File: src/rtl/univ_shift_counter.sv
// rtl/univ_shift_counter.sv - universal shift register / up-down counter with serial out and ripple-carry flag
module univ_shift_counter #(
    parameter int WIDTH = 4
) (
    input  logic             CLK,
    input  logic             RST_L,
    input  logic             ENB,
    input  logic             DIR,
    input  logic [1:0]       MODO,
    input  logic             S_IN,
    input  logic [WIDTH-1:0] D,
    output logic [WIDTH-1:0] Q,
    output logic             S_OUT,
    output logic             RCO
);

    typedef enum logic [1:0] {
        MODE_SHIFT  = 2'b00,
        MODE_ROTATE = 2'b01,
        MODE_LOAD   = 2'b10,
        MODE_COUNT  = 2'b11
    } mode_e;

    localparam logic [WIDTH-1:0] ALL_ONES = {WIDTH{1'b1}};
    localparam logic [WIDTH-1:0] ALL_ZERO = {WIDTH{1'b0}};
    localparam logic [WIDTH-1:0] ONE      = {{(WIDTH-1){1'b0}}, 1'b1};

    logic [WIDTH-1:0] q_q, q_d;
    logic             s_out_q, s_out_d;
    logic             rco_q, rco_d;
    mode_e            mode;

    assign mode = mode_e'(MODO);

    // Next-state select: hold by default; RCO is a one-edge pulse so it defaults low.
    always_comb begin
        q_d     = q_q;
        s_out_d = s_out_q;
        rco_d   = 1'b0;
        if (ENB) begin
            unique case (mode)
                MODE_SHIFT: begin
                    if (DIR) begin
                        q_d     = {S_IN, q_q[WIDTH-1:1]};
                        s_out_d = q_q[0];
                    end else begin
                        q_d     = {q_q[WIDTH-2:0], S_IN};
                        s_out_d = q_q[WIDTH-1];
                    end
                end
                MODE_ROTATE: begin
                    if (DIR) begin
                        q_d     = {q_q[0], q_q[WIDTH-1:1]};
                        s_out_d = q_q[0];
                    end else begin
                        q_d     = {q_q[WIDTH-2:0], q_q[WIDTH-1]};
                        s_out_d = q_q[WIDTH-1];
                    end
                end
                MODE_LOAD: begin
                    q_d     = D;
                    s_out_d = 1'b0;
                end
                MODE_COUNT: begin
                    s_out_d = 1'b0;
                    if (DIR) begin
                        q_d   = q_q - ONE;
                        rco_d = (q_q == ALL_ZERO);
                    end else begin
                        q_d   = q_q + ONE;
                        rco_d = (q_q == ALL_ONES);
                    end
                end
                default: begin
                    q_d     = q_q;
                    s_out_d = s_out_q;
                end
            endcase
        end
    end

    // State register; reset clears everything immediately, independent of the clock.
    always_ff @(posedge CLK or negedge RST_L) begin
        if (!RST_L) begin
            q_q     <= ALL_ZERO;
            s_out_q <= 1'b0;
            rco_q   <= 1'b0;
        end else begin
            q_q     <= q_d;
            s_out_q <= s_out_d;
            rco_q   <= rco_d;
        end
    end

    assign Q     = q_q;
    assign S_OUT = s_out_q;
    assign RCO   = rco_q;

endmodule

File: config.mk
export PLATFORM = ihp-sg13g2
export DESIGN_NAME = univ_shift_counter
export DESIGN_NICKNAME = d
export VERILOG_FILES = /design/src/rtl/univ_shift_counter.sv
export SDC_FILE = /design/constraint.sdc
export NUM_CORES = 1
export LEC_CHECK = 0
export BUFFER_PORTS_ARGS = -buffer_cell sg13g2_buf_2
export CORE_AREA = 18 18 81 84
export DETAILED_ROUTE_END_ITERATION = 10
export DIE_AREA = 0 0 99 102
export GPL_TIMING_DRIVEN = 0
export REMOVE_ABC_BUFFERS = 1
export SKIP_LAST_GASP = 1
export SYNTH_ARGS = -nofsm -noshare
export SYNTH_HDL_FRONTEND = slang
export SYNTH_SLANG_ARGS = --single-unit
File: constraint.sdc
create_clock -name CLK -period 0.8 [get_ports CLK]
set_input_delay 0.16 -clock CLK [delete_from_list [all_inputs] [get_ports CLK]]
set_output_delay 0.16 -clock CLK [all_outputs]
set_load 0.01 [all_outputs]
# Word level (Yosys, flattened, before mapping)
# Index checks and enable logic that the tools add are counted.
[word_totals]
register_bits = 6
inputBits = 11
output_inout_bits = 6
word_cells = 22
[classes]
add_sub_neg = 2
eq_ne = 4
muxes = 9
n_reduce_logical = 4
[op_table]
columns = ["cell", "n"]
rows = [
  ["one-hot mux 4 bit (4 select lines)", 1],
  ["2-to-1 mux 4 bit", 3],
  ["adder 4 x 1 -> 4 bit, second input constant", 1],
  ["== test 2 bit, second input constant", 2],
  ["== test 4 bit, second input constant", 1],
  ["zero test 4 bit", 1],
  ["2-to-1 mux 1 bit", 4],
  ["OR reduction 2 bit", 2],
  ["subtractor 4 x 1 -> 4 bit, second input constant", 1],
  ["== test 2 x 1 -> 1 bit, second input constant", 1],
  ["zero test 2 bit", 1],
  ["one-hot mux 1 bit (2 select lines)", 1],
]

# Depth between registers and ports, before layout
# Gate-level depths: netlist (run 1).
[logic_depth]
word_depth = 4
ltp_mapped = 6
mapped_depth_nobuf = 5

# Worst setup path after synthesis (run 1)
# No wires, ideal clock.
[synth_timing]
path_type = "register to register"
from = "register q_q[0], in the netlist Q[0]"
to = "register q_q[3], in the netlist Q[3]"
setup_ns = 0.122
arrival_ns = 0.693
required_ns = 0.678
setup_slack_ns = -0.015
path_stages_with_launch = 7
n_path_buf = 1
period_less_slack_ns = 0.815
path_cell_list = "dfrbpq_1 -> buf_8 -> and2_2 -> a22oi_1 -> nor2b_1 -> o21ai_1 -> nand2_1"
[synth_between]
elab_chain_len = 3
elab_cells_between_ends = 5
[synth_lines]
columns = ["item", "line", "source"]
rows = [
  ["start: declaration", "28", "logic [WIDTH-1:0] q_q, q_d;"],
  ["start signal: assignment", "89", "q_q <= q_d;"],
  ["adder 4 x 1 -> 4 bit or subtractor 4 x 1 -> 4 bit (tied branches)", "70, 67", ""],
  ["2-to-1 mux 4 bit", "66", "if (DIR) begin"],
  ["one-hot mux 4 bit (4 select lines) *", "41", "unique case (mode)"],
]
# Mark *: on every way between the ends. The rest lies on a longest branch, timed or not.
# A chain may end at the register's enable or synchronous reset.

# Final worst setup path (run 1)
[layout_timing]
from = "register q_q[1], in the netlist Q[1]"
to = "register q_q[3], in the netlist Q[3]"
[layout_between]
elab_chain_len = 3
elab_cells_between_ends = 4
[layout_lines]
columns = ["item", "line"]
rows = [
  ["adder 4 x 1 -> 4 bit or subtractor 4 x 1 -> 4 bit (tied branches)", "70, 67"],
  ["2-to-1 mux 4 bit *", "66"],
  ["one-hot mux 4 bit (4 select lines) *", "41"],
]
# Marks and branches as above.

==> parameters.txt, run 1 <==
Parameter                              Value

Final layout
  Diode insertion count for antenna repair ... 0
  Filler cell count in the final layout ... 290
  Area taken by flip-flops and latches ... 299.4 um^2
  Area overhead of the layout relative to synthesis ... 29.41%
  Layout cell share with drive strength beyond 1 ... 0.2903
  Post-route core utilization ... 0.2787
  Total number of nets in the final design ... 106
  Area used by multi-input combinational logic ... 509.8 um^2

Floorplanning
  Num tapcells ... 0
  DIE AREA ... 10100 um^2
  Width of the chip ... 99 um
  Chip height ... 102 um
  IO Pins ... 17
  Initial Util ... 0.2154
  Number of core rows ... 17
  Core Area ... 4010 um^2

Routing
  Router iterations before antenna repair ... 4
  DR WL/cell ... 23.09 um
  DRC viols ... 0
  Number of routed nets with antenna violations ... 0
  Average vias per placed instance ... 5.989
  Number of DRC markers after the initial detailed-route iteration ... 27
  DR vias ... 557
  Total Wirelength ... 2147 um

Run status
  Outcome ... finished, violations left
  Violations in the final reports ... negative setup slack

Synth
  Dominant cells by area after synthesis ... sg13g2_dfrbpq_1, sg13g2_o21ai_1, sg13g2_nand2_1
  Fraction of the yosys area taken by sequential cells ... 0.3404
  Mapped cell area ... 863.7 um^2
  Top cell type by total area after synthesis ... sg13g2_dfrbpq_1
  Library cells used by synthesis ... 22
  Post-synthesis cell count ... 63
  Average footprint of a synthesized cell ... 13.71 um^2
  Synthesis warning total ... 1
  Share of the synthesized area in the top cell type ... 0.3404
  Flip-flop and latch count after synthesis ... 6

Timing
  Final setup viols ... 2
  Pins over their fanout limit ... 0
  Rel. slew slack ... 0.9341
  Final Hold Viols ... 0
  Post-layout minimum cycle time ... 0.8099 ns
  RSZ-0062 raised after global routing ... yes
  Slew at the pin closest to its max-slew limit ... 0.1652 ns
  Tcrit/Tclk final ... 1.012
  Highest achievable clock rate ... 1235 MHz
  Worst Clk Skew ... 0.002233 ns
  Post-route setup slack ... -0.009915 ns
  Slew Viols, Final ... 0

Worst setup path
  Setup crit start kind ... flop
  Delay contributed by the slowest stage of the critical path ... 0.22 ns
  Cell-by-cell trace of the critical path ... and2_2 > a22oi_1 > nor2b_1 > o21ai_1 > nand2_1
  CP max stage cell ... sg13g2_dfrbpq_2
  Crit Path Class ... flop to flop
  Worst Path Arrival ... 0.84 ns
  CP Capture Type ... flop
  Crit-path max FO ... 6
  Required time reported for the critical path endpoint ... 0.83 ns

Clock network
  TritonCTS clock tree ... done
  Maximum clock path buffer count ... 2
  Num CTS Buffers ... 3
  Clock latency on the worst-skew pair ... 0.14 ns
  CTS hold repair buffers ... 0
  Register clock-pin slew on the reported worst setup and hold paths ... 0.04 ns
  Sink Count ... 6
  H-tree depth ... 1
  Root cell of the clock tree ... sg13g2_buf_2

Global routing
  Initial antenna violation count ... 0
  Grt ovf ... 0
  Vias in the first global route ... 557
  Wire length of the first global-routing pass ... 3520 um
  Total routing usage reported by global routing ... 0.03202
  Largest net degree at the start of global routing ... 9

Worst hold path
  Worst min-delay path category ... input port to flop

Placement
  Post-detail-place hpwl ... 1650 um
  Number of port buffers ... 16
  Setup WS pre-CTS ... -0.2099 ns
  Routability-driven placement congestion ratio ... 0.5141

Pwr
  PD cells ... 828.9 nW/um^2
  IR Drop Worst-Case VDD ... 0.003207 V
  Post-route total power ... 0.9265 mW
  Leakage power summed over all cells ... 183.2 nW

Flow run
  Max_cap viols ... 0
## power breakdown
group,internal [mW],switching [mW]
Sequential,0.467,0.0341
Combinational,0.150,0.134
Clock,0.0736,0.0672
## critical path: cells and delay by family, from the launching register on
kind | cells | cell delay (ns)
AND/OR/NAND/NOR | 3 | 0.29
AO/OA/AOI/OAI | 2 | 0.19
flip-flops | 1 | 0.22
## logic make-up after synthesis
| group | after synthesis | share of synthesized area |
|---|---|---|
| compound gates | 17 | 0.1953 |
| buf+inv | 6 | 0.07354 |
| xor+xnor | 1 | 0.01681 |
| simple gates | 30 | 0.3089 |
| mux | 3 | 0.06513 |
| flops | 6 | 0.3404 |
## sequential cells by signal, summed over array words and instances, names as in the netlist
| register | count |
|---|---|
| Q | 4 |
| RCO | 1 |
| S_OUT | 1 |
## synthesized netlist by cell type (all sizes together)
library cell  instances
nor2b                 5
and2                  1
mux2                  3
buf                   3
a22oi                 2
nor2                  4
nand3                 2
nand2                 8
nand4                 3
nor3                  1
dfrbpq                6
nand2b                4
nand3b                1
a221oi                2
a21oi                 5
or4                   1
xor2                  1
o21ai                 8
inv                   3
## stage by stage
step,area [um^2],hold slack (ns),TNS (ns),instances
floorplan,816.5,0.2450,-0.02078,60
global placement,961.6,0.3087,-0.1516,76
detailed placement,990.7,0.3127,-0.5021,80
CTS,1096,0.1802,0,90
global route,1118,0.1991,-0.1453,93
finish,1118,0.1831,-0.01597,93
## layout by cell type (no fill, tap or decap), types with 3 or more instances in the layout
cell type / count
sg13g2_a21oi_1: 5
sg13g2_buf_1: 12
sg13g2_buf_2: 20
sg13g2_dfrbpq_1: 3
sg13g2_dfrbpq_2: 3
sg13g2_inv_1: 3
sg13g2_nand2_1: 8
sg13g2_nand2b_1: 4
sg13g2_nand4_1: 3
sg13g2_nor2_1: 4
sg13g2_nor2b_1: 4
sg13g2_o21ai_1: 8
## what timing repair did
| action | CTS | global route |
|---|---|---|
| hold endpoints to repair | 0 | 0 |
| setup buffers | 7 | 3 |
| setup endpoints to repair | 4 | 3 |
| gates resized for setup | 8 | 0 |
| pin swaps | 2 | 4 |
## area by class of cell
cell class / instances / share of cell area
flip-flops and latches: 6 / 0.2679
clock buffers: 3 / 0.02435
inverters: 3 / 0.01461
repair buffers: 30 / 0.2370
multi-input cells: 51 / 0.4562
## metal layers
| metal | track usage | wire (um) |
|---|---|---|
| Metal4 | 0 | 84 |
| Metal5 | 0 | 0 |
| Metal2 | 0.08039 | 1068 |
| Metal3 | 0.05054 | 994 |
## final timing paths
| check | end | cells after the start | slack (ns) | start |
|---|---|---|---|---|
| min in group asynchronous | Q[0] | 1 | 0.24 | RST_L |
| min | RCO | 3 | 0.18 | ENB |
| max | Q[3] | 5 | -0.01 | Q[1] |
| max reg2reg | Q[3] | 5 | -0.01 | Q[1] |
| max in group asynchronous | Q[3] | 1 | 0.53 | RST_L |
| min reg2reg | S_OUT | 1 | 0.32 | S_OUT |
Note: power is estimated with default switching activity, not from simulation.
==> run 2, diff against run 1 <==
ABC_CLOCK_PERIOD_IN_PS = 800   (was unset)
PLACE_DENSITY = 0.41   (was unset)
==> run 2 against run 1 <==
The run still ends with negative setup slack unresolved. Global-route usage hardly changed. Critical path depth is 1 higher. Count of clock-buffer cells in the layout unchanged. Non-clock buffer count shrank 3. Clock skew is 0.0019 ns lower. Cell count is 3.2% lower. Sequential power is 1% higher. Fmax fell by 4.7%. Hold slack improved by 0.0094 ns.
==> parameters.txt, run 2 (same netlist as run 1, synthesis figures left out) <==
Parameter                              Value

Routing
  Number of routed nets with antenna violations ... 0 (unchanged)
  Detail Route Metal4 WL ... 66 um (was 84 um)
  Metal2 wire length ... 1043 um (was 1068 um)
  DR WL/cell ... 24.44 um (was 23.09 um)
  DR vias ... 532 (was 557)
  Number of DRC markers after the initial detailed-route iteration ... 43 (was 27)
  Top routing layer in use ... Metal4 (unchanged)
  Router iterations before antenna repair ... 4 (unchanged)
  Average vias per placed instance ... 5.911 (was 5.989)
  DRC viols ... 0 (unchanged)
  Total Wirelength ... 2200 um (was 2147 um)
  Metal3 layer wire length in the routed design ... 1090 um (was 994 um)

Final layout
  Post-route core utilization ... 0.2756 (was 0.2787)
  Layout cell share with drive strength beyond 1 ... 0.3111 (was 0.2903)
  Final Instance Count excl. Fillers ... 90 (was 93)
  Area used by multi-input combinational logic ... 513.5 um^2 (was 509.8 um^2)
  Area taken by flip-flops and latches ... 299.4 um^2 (unchanged)
  Area overhead of the layout relative to synthesis ... 27.94% (was 29.41%)
  Filler cell count in the final layout ... 289 (was 290)
  Number of flip-flops under the largest register name ... 4 (unchanged)
  Most common cell after layout, fill and taps aside ... sg13g2_buf_2 (unchanged)
  Diode insertion count for antenna repair ... 0 (unchanged)
  Total number of nets in the final design ... 103 (was 106)
  Most frequent cells in the layout ... sg13g2_buf_2, sg13g2_buf_1, sg13g2_nand2_1, sg13g2_o21ai_1, sg13g2_a21oi_1 (unchanged)

Global routing
  Vias in the first global route ... 568 (was 557)
  Wire length of the first global-routing pass ... 3441 um (was 3520 um)
  Grt ovf ... 0 (unchanged)
  Total routing usage reported by global routing ... 0.03191 (was 0.03202)
  Largest net degree at the start of global routing ... 9 (unchanged)
  Initial antenna violation count ... 0 (unchanged)

Clock network
  TritonCTS clock tree ... done (unchanged)
  Clock latency on the worst-skew pair ... 0.14 ns (about the same)
  CTS hold repair buffers ... 0 (unchanged)
  Register clock-pin slew on the reported worst setup and hold paths ... 0.04 ns (about the same)
  Maximum clock path buffer count ... 2 (unchanged)
  Root cell of the clock tree ... sg13g2_buf_2 (unchanged)
  Num CTS Buffers ... 3 (unchanged)
  H-tree depth ... 1 (unchanged)
  Sink Count ... 6 (unchanged)

Placement
  Post-detail-place hpwl ... 1650 um (unchanged)
  Inst Count DP ... 80 (unchanged)
  Number of port buffers ... 16 (unchanged)
  Routability-driven placement congestion ratio ... 0.4544 (was 0.5141)

Floorplanning
  Width of the chip ... 99 um (unchanged)
  IO Pins ... 17 (unchanged)
  Num tapcells ... 0 (unchanged)
  Chip height ... 102 um (unchanged)
  Number of core rows ... 17 (unchanged)
  Initial Util ... 0.2154 (unchanged)
  DIE AREA ... 10100 um^2 (unchanged)
  Core Area ... 4010 um^2 (unchanged)

Worst setup path
  Critical path origin ... Q[0] (was Q[1])
  Setup crit start kind ... flop (unchanged)
  CP Capture Type ... flop (unchanged)
  Critical R2R Launch ... Q[0] (was Q[1])
  Worst Path Arrival ... 0.87 ns (was 0.84 ns)
  Delay contributed by the slowest stage of the critical path ... 0.19 ns (was 0.22 ns)
  Crit Reg-Reg Endpoint ... Q[3] (unchanged)
  Crit Path Class ... flop to flop (unchanged)
  CP max stage cell ... sg13g2_dfrbpq_2 (unchanged)
  Required time reported for the critical path endpoint ... 0.82 ns (was 0.83 ns)
  Worst R2R Setup Slack ... -0.05 ns (was -0.01 ns)
  Cell-by-cell trace of the critical path ... buf_1 > nor2_1 > a22oi_1 > nor2b_2 > o21ai_1 > nand2_1 (was and2_2 > a22oi_1 > nor2b_1 > o21ai_1 > nand2_1)
  Crit-path max FO ... 2 (was 6)
  Number of cells on the worst reg-to-reg path ... 6 (was 5)
  Setup crit end ... Q[3] (unchanged)

Pwr
  Comb pwr share ... 0.304 (was 0.307)
  IR Drop Worst-Case VDD ... 0.001005 V (was 0.003207 V)
  Leakage power summed over all cells ... 184.7 nW (was 183.2 nW)
  Net switching component of the power ... 0.2342 mW (was 0.2358 mW)
  Sw Ratio ... 0.2531 (was 0.2546)
  Cell-internal power ... 0.6908 mW (was 0.6904 mW)
  Clock share of power ... 0.149 (was 0.152)
  PD cells ... 837.3 nW/um^2 (was 828.9 nW/um^2)
  Seq pwr share ... 0.547 (was 0.541)

Timing
  Pins over their fanout limit ... 0 (unchanged)
  Tcrit/Tclk final ... 1.062 (was 1.012)
  Slew Viols, Final ... 0 (unchanged)
  Final Hold Viols ... 0 (unchanged)
  RSZ-0062 raised after global routing ... yes (unchanged)
  Worst Clk Skew ... 0.0003139 ns (was 0.002233 ns)
  Post-route setup slack ... -0.04970 ns (was -0.009915 ns)
  Post-layout minimum cycle time ... 0.8497 ns (was 0.8099 ns)
  Rel. slew slack ... 0.9221 (was 0.9341)
  Highest achievable clock rate ... 1177 MHz (was 1235 MHz)
  Slew at the pin closest to its max-slew limit ... 0.1954 ns (was 0.1652 ns)
  Final setup viols ... 3 (was 2)

Worst hold path
  Worst min-delay path category ... input port to flop (unchanged)
  Beginning of the worst hold path ... ENB (unchanged)

Run status
  Violations in the final reports ... negative setup slack (unchanged)
  Outcome ... finished, violations left (unchanged)

Flow run
  Max_cap viols ... 0 (unchanged)
-- run 2: cell types whose count changed in the layout (fill, tap and decap cells not counted), sizes merged --
cell and delta:
buf -3
-- run 2: timing repair --
item                                    in CTS  in global routing
gates resized for setup                      7                  2
pin swaps                                    2                  5
endpoints found under the setup margin       4                  4
setup buffers                                3                  4
-- run 2: layout make-up --
type / count / share of cell area
repair buffers: 27 / 0.2250
multi-input cells: 51 / 0.4647
clock buffers: 3 / 0.02463
inverters: 3 / 0.01478
flip-flops and latches: 6 / 0.2709
-- run 2: critical path, delay by kind of cell (launching register included) --
kind / cells / cell delay, ns
flops: 1 / 0.19
buf+inv: 1 / 0.08
compound gates: 2 / 0.18
simple gates: 3 / 0.27
-- run 2: worst min-delay path by stage --
stage | endpoint | slack [ns] | cells past startpoint
2_1_floorplan | RCO | 0.25 | 2
5_1_grt | RCO | 0.20 | 3
4_1_cts | RCO | 0.19 | 3
3_5_place_dp | S_OUT | 0.31 | 1
3_3_place_gp | S_OUT | 0.31 | 1
6_report | RCO | 0.19 | 3
-- run 2: through the flow --
step	area (um^2)	total power [mW]	hold slack [ns]	setup TNS (ns)	setup slack (ns)
floorplan	816.5	0.6234	0.2450	-0.02078	-0.01991
global placement	961.6	0.7256	0.3109	-0.1997	-0.1142
detailed placement	990.7	0.7337	0.3114	-0.5392	-0.1833
CTS	1067	0.9069	0.1886	-0.08814	-0.03492
global route	1105	0.9781	0.1998	-0.2837	-0.09486
finish	1105	0.9252	0.1925	-0.09451	-0.04970
-- run 2: power groups by stage --
| stage | Combinational [mW] | Sequential (mW) | Clock [mW] |
|---|---|---|---|
| after global placement | 0.207 | 0.519 | 0 |
| final | 0.281 | 0.506 | 0.138 |
| after floorplan | 0.115 | 0.508 | 0 |
| after CTS | 0.255 | 0.512 | 0.140 |
| after detailed placement | 0.226 | 0.508 | 0 |
| after global routing | 0.309 | 0.514 | 0.155 |
-- run 2: metal layers --
metal   track usage  vias to the layer above
Metal4    0.0009403                        0
Metal3      0.05388                       13
Metal1            -                      283
Metal5            0                        -
Metal2      0.07475                      236
==> run 3, diff against run 2 <==
GPL_TIMING_DRIVEN = unset   (was 0)
==> run 3 against run 2 <==
The run now ends clean. Global-route usage about the same. First-iteration DRC count rose by 9.3%. Die area is the same. Cell count grew 12%. Sequential power down 1%.
==> parameters.txt, run 3 (same netlist as run 1, synthesis figures left out) <==
Parameter                              Value

Routing
  DR vias ... 561 (was 532)
  Average vias per placed instance ... 5.554 (was 5.911)
  Router iterations before antenna repair ... 4 (unchanged)
  DRC viols ... 0 (unchanged)
  Detail Route Metal4 WL ... 23 um (was 66 um)
  Number of routed nets with antenna violations ... 0 (unchanged)
  Metal2 wire length ... 1100 um (was 1043 um)
  Number of DRC markers after the initial detailed-route iteration ... 47 (was 43)
  Metal3 layer wire length in the routed design ... 1031 um (was 1090 um)
  DR WL/cell ... 21.33 um (was 24.44 um)
  Total Wirelength ... 2154 um (was 2200 um)

Worst setup path
  Crit Path Class ... flop to flop (unchanged)
  Worst Path Arrival ... 0.82 ns (was 0.87 ns)
  Required time reported for the critical path endpoint ... 0.82 ns (about the same)
  Crit Reg-Reg Endpoint ... Q[3] (unchanged)
  Number of cells on the worst reg-to-reg path ... 6 (unchanged)
  Critical R2R Launch ... Q[0] (unchanged)
  Worst R2R Setup Slack ... 0.002 ns (was -0.05 ns)
  Setup crit start kind ... flop (unchanged)
  Crit-path max FO ... 4 (was 2)
  CP Capture Type ... flop (unchanged)

Final layout
  Area taken by flip-flops and latches ... 301.2 um^2 (was 299.4 um^2)
  Final Instance Count excl. Fillers ... 101 (was 90)
  Filler cell count in the final layout ... 292 (was 289)
  Area used by multi-input combinational logic ... 513.5 um^2 (unchanged)
  Most frequent cells in the layout ... sg13g2_buf_2, sg13g2_buf_1, sg13g2_nand2_1, sg13g2_o21ai_1, sg13g2_a21oi_1 (unchanged)
  Layout cell share with drive strength beyond 1 ... 0.3168 (was 0.3111)
  Most common cell after layout, fill and taps aside ... sg13g2_buf_2 (unchanged)
  Area overhead of the layout relative to synthesis ... 36.35% (was 27.94%)
  Total number of nets in the final design ... 114 (was 103)
  Diode insertion count for antenna repair ... 0 (unchanged)
  Number of flip-flops under the largest register name ... 4 (unchanged)
  Post-route core utilization ... 0.2937 (was 0.2756)

Floorplanning
  Chip height ... 102 um (unchanged)
  Number of core rows ... 17 (unchanged)
  DIE AREA ... 10100 um^2 (unchanged)
  Num tapcells ... 0 (unchanged)
  Core Area ... 4010 um^2 (unchanged)
  IO Pins ... 17 (unchanged)
  Initial Util ... 0.2154 (unchanged)
  Width of the chip ... 99 um (unchanged)

Global routing
  Wire length of the first global-routing pass ... 3427 um (was 3441 um)
  Initial antenna violation count ... 0 (unchanged)
  Vias in the first global route ... 581 (was 568)
  Grt ovf ... 0 (unchanged)
  Total routing usage reported by global routing ... 0.03150 (was 0.03191)
  Largest net degree at the start of global routing ... 9 (unchanged)

Worst hold path
  Worst min-delay path category ... input port to flop (unchanged)
  Beginning of the worst hold path ... MODO[0] (was ENB)
  Worst hold path cell count ... 3 (unchanged)
  Worst Hold Path EP ... RCO (unchanged)

Pwr
  Seq pwr share ... 0.529 (was 0.547)
  Sw Ratio ... 0.2547 (was 0.2531)
  Clock share of power ... 0.147 (was 0.149)
  IR Drop Worst-Case VDD ... 0.003230 V (was 0.001005 V)
  PD cells ... 802.1 nW/um^2 (was 837.3 nW/um^2)
  Comb pwr share ... 0.324 (was 0.304)
  Leakage power summed over all cells ... 179.7 nW (was 184.7 nW)
  Cell-internal power ... 0.7038 mW (was 0.6908 mW)
  Net switching component of the power ... 0.2406 mW (was 0.2342 mW)

Timing
  RSZ-0062 raised after global routing ... yes (unchanged)
  Rel. slew slack ... 0.9420 (was 0.9221)
  Slew Viols, Final ... 0 (unchanged)
  Slew at the pin closest to its max-slew limit ... 0.1454 ns (was 0.1954 ns)
  Highest achievable clock rate ... 1253 MHz (was 1177 MHz)
  Worst hold slack after final layout ... 0.2304 ns (was 0.1925 ns)
  Post-layout minimum cycle time ... 0.7979 ns (was 0.8497 ns)
  Pins over their fanout limit ... 0 (unchanged)
  Setup TNS after final layout ... 0 ns (was -0.09451 ns)
  Tcrit/Tclk final ... 0.9974 (was 1.062)
  Worst Clk Skew ... 0.0007322 ns (was 0.0003139 ns)
  Post-route setup slack ... 0.002100 ns (was -0.04970 ns)
  Final Hold Viols ... 0 (unchanged)
  Final setup viols ... 0 (was 3)

Clock network
  Maximum clock path buffer count ... 2 (unchanged)
  Register clock-pin slew on the reported worst setup and hold paths ... 0.04 ns (about the same)
  Clock latency on the worst-skew pair ... 0.14 ns (about the same)
  Root cell of the clock tree ... sg13g2_buf_2 (unchanged)
  Num CTS Buffers ... 3 (unchanged)
  H-tree depth ... 1 (unchanged)
  Sink Count ... 6 (unchanged)
  TritonCTS clock tree ... done (unchanged)

Placement
  Number of port buffers ... 16 (unchanged)
  Routability-driven placement congestion ratio ... 0.4544 (unchanged)
  Inst Count DP ... 96 (was 80)
  Post-detail-place hpwl ... 1735 um (was 1650 um)
  Setup WS pre-CTS ... -0.03587 ns (was -0.1833 ns)

Run status
  Outcome ... finished, final reports clean (was finished, violations left)

Flow run
  Max_cap viols ... 0 (unchanged)
-- run 3: changes by cell type in the layout (fill, tap and decap cells not counted) --
| cell | delta |
|---|---|
| sg13g2_nor2_1 | -1 |
| sg13g2_buf_8 | -1 |
| sg13g2_dfrbpq_2 | +1 |
| sg13g2_buf_2 | +4 |
| sg13g2_buf_1 | +8 |
| sg13g2_nor2_2 | +1 |
| sg13g2_dfrbpq_1 | -1 |
| sg13g2_nor2b_1 | +1 |
| sg13g2_nor2b_2 | -1 |
-- run 3: worst max path at each step --
stage / to / startpoint / cells past startpoint
CTS: Q[3] / Q[0] / 6
global placement: Q[3] / DIR / 6
detailed placement: Q[3] / DIR / 6
finish: Q[3] / Q[0] / 6
floorplan: Q[3] / Q[0] / 5
global route: Q[2] / Q[0] / 6
-- run 3: metrics by stage --
step           instance area (um^2)  power, mW
2_1_floorplan                 816.5     0.6234
3_3_place_gp                   1112     0.7777
3_5_place_dp                   1112     0.7730
4_1_cts                        1161     0.9280
5_1_grt                        1178      1.000
6_report                       1178     0.9445
-- run 3: final cells by class --
| cell class | instances | area share |
|---|---|---|
| clock buffers | 3 | 0.02311 |
| repair buffers | 38 | 0.2712 |
| flip-flops and latches | 6 | 0.2558 |
| multi-input cells | 51 | 0.4361 |
| inverters | 3 | 0.01387 |
-- run 3: repair_timing --
item	4_1_cts	5_1_grt
pin swaps	1	6
setup buffers	1	1
hold buffers	0	0
endpoints found under the setup margin	1	4
gates resized for setup	6	3
-- run 3: critical path, stage by stage, from the launching register on --
cell and delay [ns]:
sg13g2_dfrbpq_2 0.19, sg13g2_buf_1 0.08, sg13g2_nor2_2 0.07, sg13g2_a22oi_1 0.10, sg13g2_nor2b_1 0.10, sg13g2_o21ai_1 0.08, sg13g2_nand2_1 0.06
-- run 3: power by group through the flow --
stage	sequential (mW)	clock, mW	combinational, mW
CTS	0.496	0.138	0.294
global placement	0.495	0	0.283
floorplan	0.508	0	0.115
detailed placement	0.493	0	0.280
global route	0.504	0.157	0.339
finish	0.499	0.139	0.306
-- run 3: metal layers --
| metal | track usage | up-vias | share of wire |
|---|---|---|---|
| Metal1 | - | 303 | - |
| Metal2 | 0.07428 | 252 | 0.51 |
| Metal3 | 0.05351 | 6 | 0.48 |
| Metal4 | 0 | 0 | 0.011 |
| Metal5 | 0 | - | 0 |
